--- config.mk ---
export PLATFORM = asap7
export DESIGN_NAME = clk_div_sched_flat
export DESIGN_NICKNAME = d
export VERILOG_FILES = /design/src/rtl/clk_div_sched_if.sv /design/src/rtl/clk_div_sched.sv /design/src/flat_wrapper.sv
export SDC_FILE = /design/constraint.sdc
export NUM_CORES = 1
export LEC_CHECK = 0
export ABC_AREA = 1
export BUFFER_PORTS_ARGS = -buffer_cell BUFx4_ASAP7_75t_R
export CAP_MARGIN = 5
export CELL_PAD_IN_SITES_DETAIL_PLACEMENT = 0
export CELL_PAD_IN_SITES_GLOBAL_PLACEMENT = 1
export CORE_MARGIN = 1
export CORE_UTILIZATION = 35
export CORNER = TC
export CTS_CLUSTER_DIAMETER = 40
export CTS_CLUSTER_SIZE = 30
export DETAILED_ROUTE_END_ITERATION = 8
export PLACE_DENSITY = 0.75
export SYNTH_ARGS = -nofsm -noshare
export SYNTH_HDL_FRONTEND = slang
export SYNTH_SLANG_ARGS = --single-unit
--- constraint.sdc ---
# times in ps, capacitances in fF
create_clock -name click -period 610 [get_ports click]
set_input_delay 30.5 -clock click [delete_from_list [all_inputs] [get_ports click]]
set_output_delay 30.5 -clock click [all_outputs]
set_load 5 [all_outputs]
--- src/rtl/clk_div_sched_if.sv ---
// Control/status bundle between the user-facing run controls and the
// divided-clock scheduler. The master drives run requests and rate/burst
// settings; the slave (scheduler) drives the divided clock and status.
interface clk_div_sched_if;
    logic        start;
    logic        stop;
    logic [1:0]  rate_sel;
    logic [15:0] burst_len;
    logic        clk_out;
    logic        tick;
    logic        running;
    logic        done;
    logic [15:0] edge_count;

    modport master (
        output start, stop, rate_sel, burst_len,
        input  clk_out, tick, running, done, edge_count
    );

    modport slave (
        input  start, stop, rate_sel, burst_len,
        output clk_out, tick, running, done, edge_count
    );
endinterface

--- src/rtl/clk_div_sched.sv ---
// Run controller and rate scheduler for the divided-clock datapath.
// A half-period counter toggles clk_out every N[active_sel] cycles of click.
// The rate select is only re-sampled at a half-period boundary, so clk_out
// never produces a short (glitch) phase. Supports continuous running and
// fixed-length bursts of clk_out toggles under start/stop control.
module clk_div_sched #(
    parameter int unsigned W  = 32,
    parameter int unsigned N0 = 100_000_000,
    parameter int unsigned N1 = 50_000_000,
    parameter int unsigned N2 = 1_000_000,
    parameter int unsigned N3 = 2
) (
    input  logic            click,
    input  logic            rst,
    clk_div_sched_if.slave  bus
);

    localparam logic [1:0] S_IDLE = 2'd0;
    localparam logic [1:0] S_RUN  = 2'd1;
    localparam logic [1:0] S_DONE = 2'd2;

    logic [1:0]   state;
    logic [W-1:0] counter;
    logic [1:0]   active_sel;
    logic [15:0]  burst_reg;
    logic [W-1:0] half_limit;
    logic         boundary;
    logic [15:0]  edge_next;

    // Half-period length for a given rate select.
    function automatic logic [W-1:0] half_period(input logic [1:0] sel);
        case (sel)
            2'd0:    half_period = W'(N0);
            2'd1:    half_period = W'(N1);
            2'd2:    half_period = W'(N2);
            default: half_period = W'(N3);
        endcase
    endfunction

    // The boundary compare uses >= so a counter can never run past the limit.
    assign half_limit = half_period(active_sel) - W'(1);
    assign boundary   = (counter >= half_limit);
    assign edge_next  = bus.edge_count + 16'd1;

    // Status flags are decodes of the registered state, so they change on
    // the same edge as the state itself.
    assign bus.running = (state == S_RUN);
    assign bus.done    = (state == S_DONE);

    // Main sequencer: start/stop handling, half-period counting, toggling.
    always_ff @(posedge click) begin
        if (rst) begin
            state          <= S_IDLE;
            counter        <= '0;
            active_sel     <= 2'd0;
            burst_reg      <= 16'd0;
            bus.clk_out    <= 1'b0;
            bus.tick       <= 1'b0;
            bus.edge_count <= 16'd0;
        end else begin
            case (state)
                S_RUN: begin
                    if (bus.stop) begin
                        // Stop beats a coincident boundary: no toggle, no count.
                        state       <= S_IDLE;
                        counter     <= '0;
                        bus.clk_out <= 1'b0;
                        bus.tick    <= 1'b0;
                    end else if (boundary) begin
                        counter        <= '0;
                        bus.clk_out    <= ~bus.clk_out;
                        bus.tick       <= 1'b1;
                        bus.edge_count <= edge_next;
                        active_sel     <= bus.rate_sel;
                        if ((burst_reg != 16'd0) && (edge_next == burst_reg)) begin
                            state <= S_DONE;
                        end
                    end else begin
                        counter  <= counter + W'(1);
                        bus.tick <= 1'b0;
                    end
                end
                default: begin
                    // IDLE and DONE: hold everything until a clean start.
                    bus.tick <= 1'b0;
                    if (bus.start && !bus.stop) begin
                        state          <= S_RUN;
                        active_sel     <= bus.rate_sel;
                        burst_reg      <= bus.burst_len;
                        counter        <= '0;
                        bus.clk_out    <= 1'b0;
                        bus.edge_count <= 16'd0;
                    end
                end
            endcase
        end
    end

endmodule
--- src/flat_wrapper.sv ---
// flat-port wrapper written by rule: the top's interface ports become plain ports
module clk_div_sched_flat 
#(
    parameter int unsigned W  = 32,
    parameter int unsigned N0 = 100_000_000,
    parameter int unsigned N1 = 50_000_000,
    parameter int unsigned N2 = 1_000_000,
    parameter int unsigned N3 = 2
)
  (click, rst, bus_start, bus_stop, bus_rate_sel, bus_burst_len, bus_clk_out, bus_tick, bus_running, bus_done, bus_edge_count);
  clk_div_sched_if bus_i ();
  input  logic click;
  input  logic rst;
  input wire logic [$bits(bus_i.start)-1:0] bus_start;
  input wire logic [$bits(bus_i.stop)-1:0] bus_stop;
  input wire logic [$bits(bus_i.rate_sel)-1:0] bus_rate_sel;
  input wire logic [$bits(bus_i.burst_len)-1:0] bus_burst_len;
  output wire logic [$bits(bus_i.clk_out)-1:0] bus_clk_out;
  output wire logic [$bits(bus_i.tick)-1:0] bus_tick;
  output wire logic [$bits(bus_i.running)-1:0] bus_running;
  output wire logic [$bits(bus_i.done)-1:0] bus_done;
  output wire logic [$bits(bus_i.edge_count)-1:0] bus_edge_count;
  assign bus_i.start = bus_start;
  assign bus_i.stop = bus_stop;
  assign bus_i.rate_sel = bus_rate_sel;
  assign bus_i.burst_len = bus_burst_len;
  assign bus_clk_out = bus_i.clk_out;
  assign bus_tick = bus_i.tick;
  assign bus_running = bus_i.running;
  assign bus_done = bus_i.done;
  assign bus_edge_count = bus_i.edge_count;
  clk_div_sched #(.W(W), .N0(N0), .N1(N1), .N2(N2), .N3(N3)) u_core (.click(click), .rst(rst), .bus(bus_i));
endmodule
==> results.yml, run 1 <==
yosys:
  synthTopCellsByArea: "DFFHQNx1 (26%), NAND2x1 (9.3%), NOR2x1 (8.8%)"
  ys_ff_latch: 65
  synth_top_cell_area_share: 0.260
  synthCells: 606
  yosys.area_share.adder: 0.00180
  yosysUniqueCellTypes: 33
  synth_comb_area_leader: "simple AND/OR/NAND/NOR gates"
  syn_avg_cell_area_um2: 0.120
  syn-num-nets: 628
  synth_xor_xnor_area_share: 0.0573
  synth_top_area_cell: "DFFHQNx1"
  synth_compound_area_frac: 0.215
  synth-async-reset-ratio: 0
  synthSimpleGateAreaFrac: 0.383
  synth_flop_cell: "DFFHQNx1"
  seq_area_frac_synth: 0.260
  synth_area_um2: 72.8
  ys_warn_count: 1
worst_setup_path:
  cpPeakStageDelay_ps: 103
  crit_type: "reg -> reg"
  end_kind: "register"
  startpoint_type: "register"
  cp_num_buf_inv: 2
  reg2reg_slack_ps: 130
  critical_path.startpoint: "u_core.active_sel[1]$_SDFFE_PP0P_"
  critical_path_required_ps: 659
  cp_num_cells: 11
  r2r_cells: 11
  cpMaxStageDelayCell: "DFFHQNx1"
  cp_top_family: "simple AND/OR/NAND/NOR gates"
  cp_cell_sequence: "INVx2 -> NAND2x1 -> AND2x4 -> XOR2x2 -> NAND3x1 -> NOR3x1 -> OAI21x1 -> NAND3x1 -> AOI21x1 -> INVx2 -> AOI21x1"
  cp_max_fo: 19
  cp-endpoint: "u_core.counter[21]$_SDFFE_PP0P_"
  timing.rr.end: "u_core.counter[21]$_SDFFE_PP0P_"
  r2r-start: "u_core.active_sel[1]$_SDFFE_PP0P_"
  cp.arrival_ps: 529
sta:
  worstMarginPinSlew_ps: 216
  final.period_utilization: 0.786
  final.setup.tns_ps: 0
  holdWs_ps: 10.3
  clock.fmax_ghz: 2.08
  grt_setup_unrepaired: "false"
  final-setup-viol-count: 0
  fin_skew_ps: 4.50
  drv_slew: 0
  hold_viol: 0
  setup_ws_ps: 130
  slew_headroom: 0.326
  min_period_ps: 480
finish:
  area_growth_syn_to_layout_pct: 12.1
  layout-drive-gt1-share: 0.307
  diodes: 0
  final_common_cell: "INVx1"
  fin_util: 0.397
  fin_cells: 767
  layout_common_cells: "INVx1 (78), NAND2x1 (77), NOR2x1 (73)"
  design_area_um2: 81.6
  largest_reg_flops: 27
  nets: 680
clock_tree:
  cts_resized: 0
  clkLatencyLatePin_ps: 64
  cts_num_sinks: 65
  numCtsBuffers: 9
  clk_pin_slew_ps: 23
  clockBufferDepth: 2
  cts-root-buf: "BUFx4"
  cts_hold_buf: 15
  cts_tree: "built"
  cts_max_level: 3
  cts_setup_buffers: 0
floorplan:
  die_h_um: 16.4
  initial_utilization: 0.354
  rows: 53
  ios: 42
  die_area_um2: 270
  core_area_um2: 206
  die_x_um: 16.4
global_routing:
  gr-usage-all-layers: 0.0683
  grt_pass1_vias: 4877
  grt_overflow: 0
  grt_max_degree: 40
  grt_pass1_wl_um: 2340
power:
  power.total_mw: 0.312
  vdd_drop_max_v: 0.00130
  power.leakage_nw: 73.3
  powerDensity_nw_per_um2: 3830
drt:
  vias: 5007
  drt-total-wl_um: 1440
  antenna_left: 0
  via_per_inst: 6.53
  drt_pass1_iterations: 3
  drc_errors: 0
  initialDrtViolationCount: 76
  wl_per_cell_um: 1.87
place:
  place_ws_ps: 129
  routabilityCongestion: 0.564
  hpwl_um: 1130
  post-place-cells: 734
  place_area_um2: 78.3
  port_buffers: 41
flow_run:
  maxCapViolations: 0
run_status:
  run_status: "completed"
min_path:
  hold_path.class: "in -> reg"
per-layer routing:
layer  track usage  routed length, µm  up-vias
M1               -                  -     2062
M2           0.151                596     2740
M3           0.145                730      175
M4          0.0208                 83       30
M5          0.0135                 27        0
M6               0                  0        0
M7               0                  0        -
logic make-up after synthesis:
family / count (synthesis)
xor gates and xnor gates: 26
and+or+nand+nor: 268
DFF: 65
buffers and inverters: 108
AOI/OAI and AO/OA: 138
adders and majority gates: 1
area by class of cell:
cell class / count / area [µm²]
clock buffers: 14 / 2.00
fillers: 992 / 124
well taps: 106 / 3.09
inverters: 85 / 3.83
flip-flops and latches: 65 / 19.0
multi-input cells: 433 / 47.8
repair buffers: 64 / 5.92
report_power, final:
part / leakage (nW) / switching, mW / internal, mW
Clock: 2.68 / 0.0461 / 0.0623
Sequential: 14.4 / 0.00598 / 0.131
Combinational: 56.2 / 0.0380 / 0.0289
Total: 73.3 / 0.0901 / 0.222
cells in the mapped netlist (15+ instances only):
library cell,n
AND2x2,21
AND3x1,29
AOI21x1,33
BUFx2,15
DFFHQNx1,65
INVx1,79
NAND2x1,77
NAND3x1,21
NOR2x1,73
NOR3x1,17
OA21x2,44
OAI21x1,32
XOR2x2,25
worst register-to-register path, delay by kind of cell, from the launching register on:
family                 cells  stage delay [ps]
AND/OR/NAND/NOR            5              131
AO/OA/AOI/OAI              3              126
flip-flops                 1              103
buffers and inverters      2               76
XOR/XNOR                   1               29
worst min path at each step:
stage | start | to | slack, ps | cells past startpoint
2_1_floorplan | bus_rate_sel[0] | u_core.active_sel[0]$_SDFFE_PP0P_ | 36 | 2
6_report | bus_rate_sel[0] | u_core.active_sel[0]$_SDFFE_PP0P_ | 10 | 4
5_1_grt | bus_burst_len[15] | u_core.burst_reg[15]$_SDFFE_PP0P_ | 7 | 3
4_1_cts | bus_burst_len[0] | u_core.burst_reg[0]$_SDFFE_PP0P_ | 3 | 2
3_5_place_dp | bus_rate_sel[0] | u_core.active_sel[0]$_SDFFE_PP0P_ | 64 | 3
3_3_place_gp | bus_rate_sel[0] | u_core.active_sel[0]$_SDFFE_PP0P_ | 64 | 3
Note: power is estimated with default switching activity, not from simulation.
==> run 2: changes to the inputs <==
Settings changed: PLACE_DENSITY 0.75 to 0.77.
Clock period 610 ps to 410 ps, I/O delays scaled along.
==> run 2 against run 1 <==
Fmax rose by 22%. Sequential power is 48% higher. Non-clock buffer count up 25. Sequential share of layout area is 0.53 points lower. Wire length is 0.35% higher. Die area is the same.
==> results.yml, run 2 (synthesis results as in run 1) <==
run_status:
  run_status: "completed"
worst_setup_path:
  cp_max_fo: 19
  end_kind: "register"
  reg2reg_slack_ps: 17
  critical_path.startpoint: "u_core.active_sel[0]$_SDFFE_PP0P_"
  cp.arrival_ps: 444
  timing.rr.end: "u_core.bus.edge_count[9]$_SDFFE_PP0P_"
  r2r_cells: 13
  r2r-start: "u_core.active_sel[0]$_SDFFE_PP0P_"
  startpoint_type: "register"
  critical_path_required_ps: 461
  crit_type: "reg -> reg"
sta:
  final-setup-viol-count: 0
  worstMarginPinSlew_ps: 115
  min_period_ps: 393
  final.period_utilization: 0.959
  final.setup.tns_ps: 0
  holdWs_ps: 2.37
  clock.fmax_ghz: 2.54
  hold_viol: 0
  grt_setup_unrepaired: "false"
  drv_slew: 0
  fin_skew_ps: 4.63
  slew_headroom: 0.640
drt:
  drt_pass1_iterations: 3
  drc_errors: 0
  antenna_left: 0
  vias: 5054
  initialDrtViolationCount: 102
  wl_per_cell_um: 1.82
  via_per_inst: 6.37
  drt-total-wl_um: 1440
flow_run:
  maxCapViolations: 0
floorplan:
  die_x_um: 16.4
  initial_utilization: 0.354
  core_area_um2: 206
  ios: 42
  die_area_um2: 270
  die_h_um: 16.4
  rows: 53
finish:
  largest_reg_flops: 27
  fin_util: 0.407
  diodes: 0
  layout-drive-gt1-share: 0.339
  design_area_um2: 83.7
  final_common_cell: "INVx1"
  area_growth_syn_to_layout_pct: 15.0
  layout_common_cells: "INVx1 (78), NAND2x1 (77), NOR2x1 (73)"
  nets: 705
global_routing:
  grt_pass1_vias: 4848
  grt_pass1_wl_um: 2320
  gr-usage-all-layers: 0.0679
  grt_overflow: 0
  grt_max_degree: 35
place:
  place_area_um2: 79.0
  routabilityCongestion: 0.537
  hpwl_um: 1110
  port_buffers: 41
power:
  powerDensity_nw_per_um2: 5530
  vdd_drop_max_v: 0.00173
  power.leakage_nw: 76.0
  power.total_mw: 0.463
clock_tree:
  cts_tree: "built"
  clkLatencyLatePin_ps: 64
  clockBufferDepth: 2
  cts_num_sinks: 65
  cts_max_level: 3
  numCtsBuffers: 9
  cts-root-buf: "BUFx4"
  clk_pin_slew_ps: 23
min_path:
  hp-start: "rst"
  holdPathEnd: "u_core.bus.edge_count[0]$_SDFFE_PP0P_"
  hold_depth: 3
  hold_path.class: "in -> reg"
==> run 2: cell count changes in the layout (fill, tap and decap cells not counted), sizes merged <==
cell,delta
BUF,+27
==> run 2: area by class of cell <==
cell class	instances	area [µm²]
clock buffer	16	1.97
fill	1005	122
inverter	85	3.83
multi-input combinational	433	47.8
sequential	65	19.0
tap	106	3.09
timing repair buffer	89	8.02
==> run 2: through the flow <==
step	instances	setup WS [ps]
detailed placement	743	9.88
global placement	743	11.2
finish	794	16.9
CTS	779	10.1
global route	794	4.80
floorplan	606	37.8
==> run 2: timing repair <==
item | in CTS | in global routing
hold buffers | 20 | 13
setup buffers | 0 | 2
setup endpoints to repair | 0 | 17
resized for setup | 0 | 3
endpoints found under the hold margin | 27 | 13
==> run 2: layer usage <==
metal,GRT usage,share of wire,wire [µm]
M7,0,0,0
M5,0.0107,0.017,24
M2,0.151,0.42,601
M4,0.0235,0.051,73
M3,0.144,0.51,742
M6,0,0,0
==> run 2: worst max-delay path, stage by stage (launching register included) <==
cell,delay [ps]
DFFHQNx2,82
INVx3,25
NAND2x2,19
AND2x4,27
NOR2x1,14
NOR2x1,15
NAND2x1,19
NOR3x1,24
OAI21x1,19
NAND2x2,21
NAND2x2,18
BUFx3,53
AOI22x1,24
NOR2x2,14
==> run 2: worst max-delay path by stage <==
stage	slack [ps]	to	cells past startpoint
after detailed placement	10	u_core.state[1]$_SDFFE_PP0P_	11
after floorplan	38	u_core.counter[8]$_SDFFE_PP0P_	11
final	17	u_core.bus.edge_count[9]$_SDFFE_PP0P_	13
after global routing	5	u_core.bus.edge_count[9]$_SDFFE_PP0P_	13
after global placement	11	u_core.state[1]$_SDFFE_PP0P_	11
after CTS	10	u_core.state[1]$_SDFFE_PP0P_	11
==> run 2: where the power goes <==
group / switching [mW] / total, mW / leakage [nW] / internal, mW
Combinational: 0.0585 / 0.106 / 59.0 / 0.0470
Sequential: 0.00821 / 0.203 / 14.5 / 0.195
Clock: 0.0686 / 0.155 / 2.47 / 0.0859
Total: 0.135 / 0.463 / 76.0 / 0.328
==> run 3: changes to the inputs <==
Settings changed: PLACE_DENSITY 0.77 to unset, PLACE_DENSITY_LB_ADDON set to 0.1.
==> run 3 against run 2 <==
Sequential cell count is the same. Global-route usage grew 0.45 points. Critical path type unchanged. Largest power group unchanged. Worst setup slack improved by 2.8 ps. Utilization increased by 0.18 points. Clock power about the same. Combinational power about the same. Sequential power about the same. Critical path depth down 1. Clock skew shrank 0.93 ps.
==> results.yml, run 3 (synthesis results as in run 1) <==
finish:
  fin_cells: 798
  num-fill-cells: 1114
  final_common_cell: "INVx1"
  layout_common_cells: "INVx1 (78), NAND2x1 (77), NOR2x1 (73)"
  diodes: 0
  layout-drive-gt1-share: 0.338
  area_growth_syn_to_layout_pct: 15.5
  largest_reg_flops: 27
  nets: 709
drt:
  via_per_inst: 6.30
  drt-total-wl_um: 1510
  drt_pass1_iterations: 3
  wl_per_cell_um: 1.90
  drc_errors: 0
  vias: 5030
  antenna_left: 0
  initialDrtViolationCount: 82
worst_setup_path:
  cp_top_family: "simple AND/OR/NAND/NOR gates"
  cp.arrival_ps: 442
  end_kind: "register"
  cp_cell_sequence: "INVx3 -> NAND2x2 -> NAND2x1 -> AOI211x1 -> NAND3x1 -> NOR2x1 -> OAI21x1 -> NAND2x2 -> NAND2x2 -> BUFx3 -> AOI22x1 -> NOR2x2"
  crit_type: "reg -> reg"
  cpPeakStageDelay_ps: 82
  cpMaxStageDelayCell: "DFFHQNx1"
  critical_path_required_ps: 461
  cp_max_fo: 19
  startpoint_type: "register"
  cp_num_buf_inv: 2
  critPathMostFrequentCell: "NAND2x2"
power:
  vdd_drop_max_v: 0.00173
  powerDensity_nw_per_um2: 5510
  power.leakage_nw: 76.7
clock_tree:
  cts_resized: 0
  cts_tree: "built"
  numCtsBuffers: 9
  clk_pin_slew_ps: 22
  clkLatencyLatePin_ps: 63
  cts_max_level: 3
  cts_num_sinks: 65
  clockBufferDepth: 2
  cts-root-buf: "BUFx4"
floorplan:
  die_x_um: 16.4
  rows: 53
  die_h_um: 16.4
  die_area_um2: 270
  ios: 42
  core_area_um2: 206
  initial_utilization: 0.354
sta:
  clock.fmax_ghz: 2.56
  grt_setup_unrepaired: "false"
  fin_skew_ps: 3.70
  final.period_utilization: 0.952
  final.setup.tns_ps: 0
  holdWs_ps: 10.5
  final-setup-viol-count: 0
  worstMarginPinSlew_ps: 164
  drv_slew: 0
  min_period_ps: 390
  slew_headroom: 0.488
  hold_viol: 0
place:
  post-place-cells: 744
  routabilityCongestion: 0.547
  port_buffers: 41
  hpwl_um: 1190
run_status:
  run_status: "completed"
min_path:
  hold_path.class: "in -> reg"
global_routing:
  gr-usage-all-layers: 0.0725
  grt_pass1_vias: 4975
  grt_pass1_wl_um: 2430
  grt_max_degree: 30
  grt_overflow: 0
flow_run:
  maxCapViolations: 0
[run 3: report_power, final]
part | internal (mW) | total, mW | switching [mW]
logic | 0.0477 | 0.107 | 0.0594
registers | 0.195 | 0.203 | 0.00768
clock network | 0.0870 | 0.154 | 0.0671
[run 3: what timing repair did]
item	4_1_cts	5_1_grt
endpoints found under the hold margin	27	1
setup endpoints to repair	0	2
setup buffers	0	3
hold buffers	34	1
[run 3: worst reg2reg max path: cells and delay by family (launching register included)]
kind | cells | stage delay (ps)
flip-flops | 1 | 82
AO/OA/AOI/OAI | 3 | 84
buffers and inverters | 2 | 81
AND/OR/NAND/NOR | 7 | 132
[run 3: final timing paths]
check                                     endpoint                              start  slack, ps  depth (start not counted)
min               u_core.burst_reg[3]$_SDFFE_PP0P_                   bus_burst_len[3]         11                          3
max reg2reg  u_core.bus.edge_count[9]$_SDFFE_PP0P_  u_core.active_sel[0]$_SDFFE_PP0P_         20                         12
min reg2reg         u_core.counter[2]$_SDFFE_PP0P_     u_core.counter[2]$_SDFFE_PP0P_         66                          2
max          u_core.bus.edge_count[9]$_SDFFE_PP0P_  u_core.active_sel[0]$_SDFFE_PP0P_         20                         12
[run 3: through the flow]
stage / setup WS, ps / util / total power, mW / cell area, µm²
3_3_place_gp: 17.1 / 0.386 / 0.312 / 79.3
5_1_grt: 3.77 / 0.409 / 0.480 / 84.1
3_5_place_dp: 14.2 / 0.386 / 0.312 / 79.3
6_report: 19.7 / 0.409 / 0.464 / 84.1
4_1_cts: 15.1 / 0.407 / 0.468 / 83.7
2_1_floorplan: 37.8 / - / 0.293 / 72.8
[run 3: layer usage]
metal  routed length, µm  vias to the layer above  GRT usage
M1                     -                     2122          -
M2                   582                     2750      0.144
M3                   838                      120      0.166
M4                    61                       38     0.0224
M5                    32                        0     0.0152
M6                     0                        0          0
M7                     0                        -          0
[run 3: area by class of cell]
class	instances	area (µm²)	share of cell area
tap	106	3.09	0.0367
sequential	65	19.0	0.225
timing repair buffer	93	8.46	0.101
inverter	85	3.83	0.0456
clock buffer	16	1.95	0.0232
multi-input combinational	433	47.8	0.569
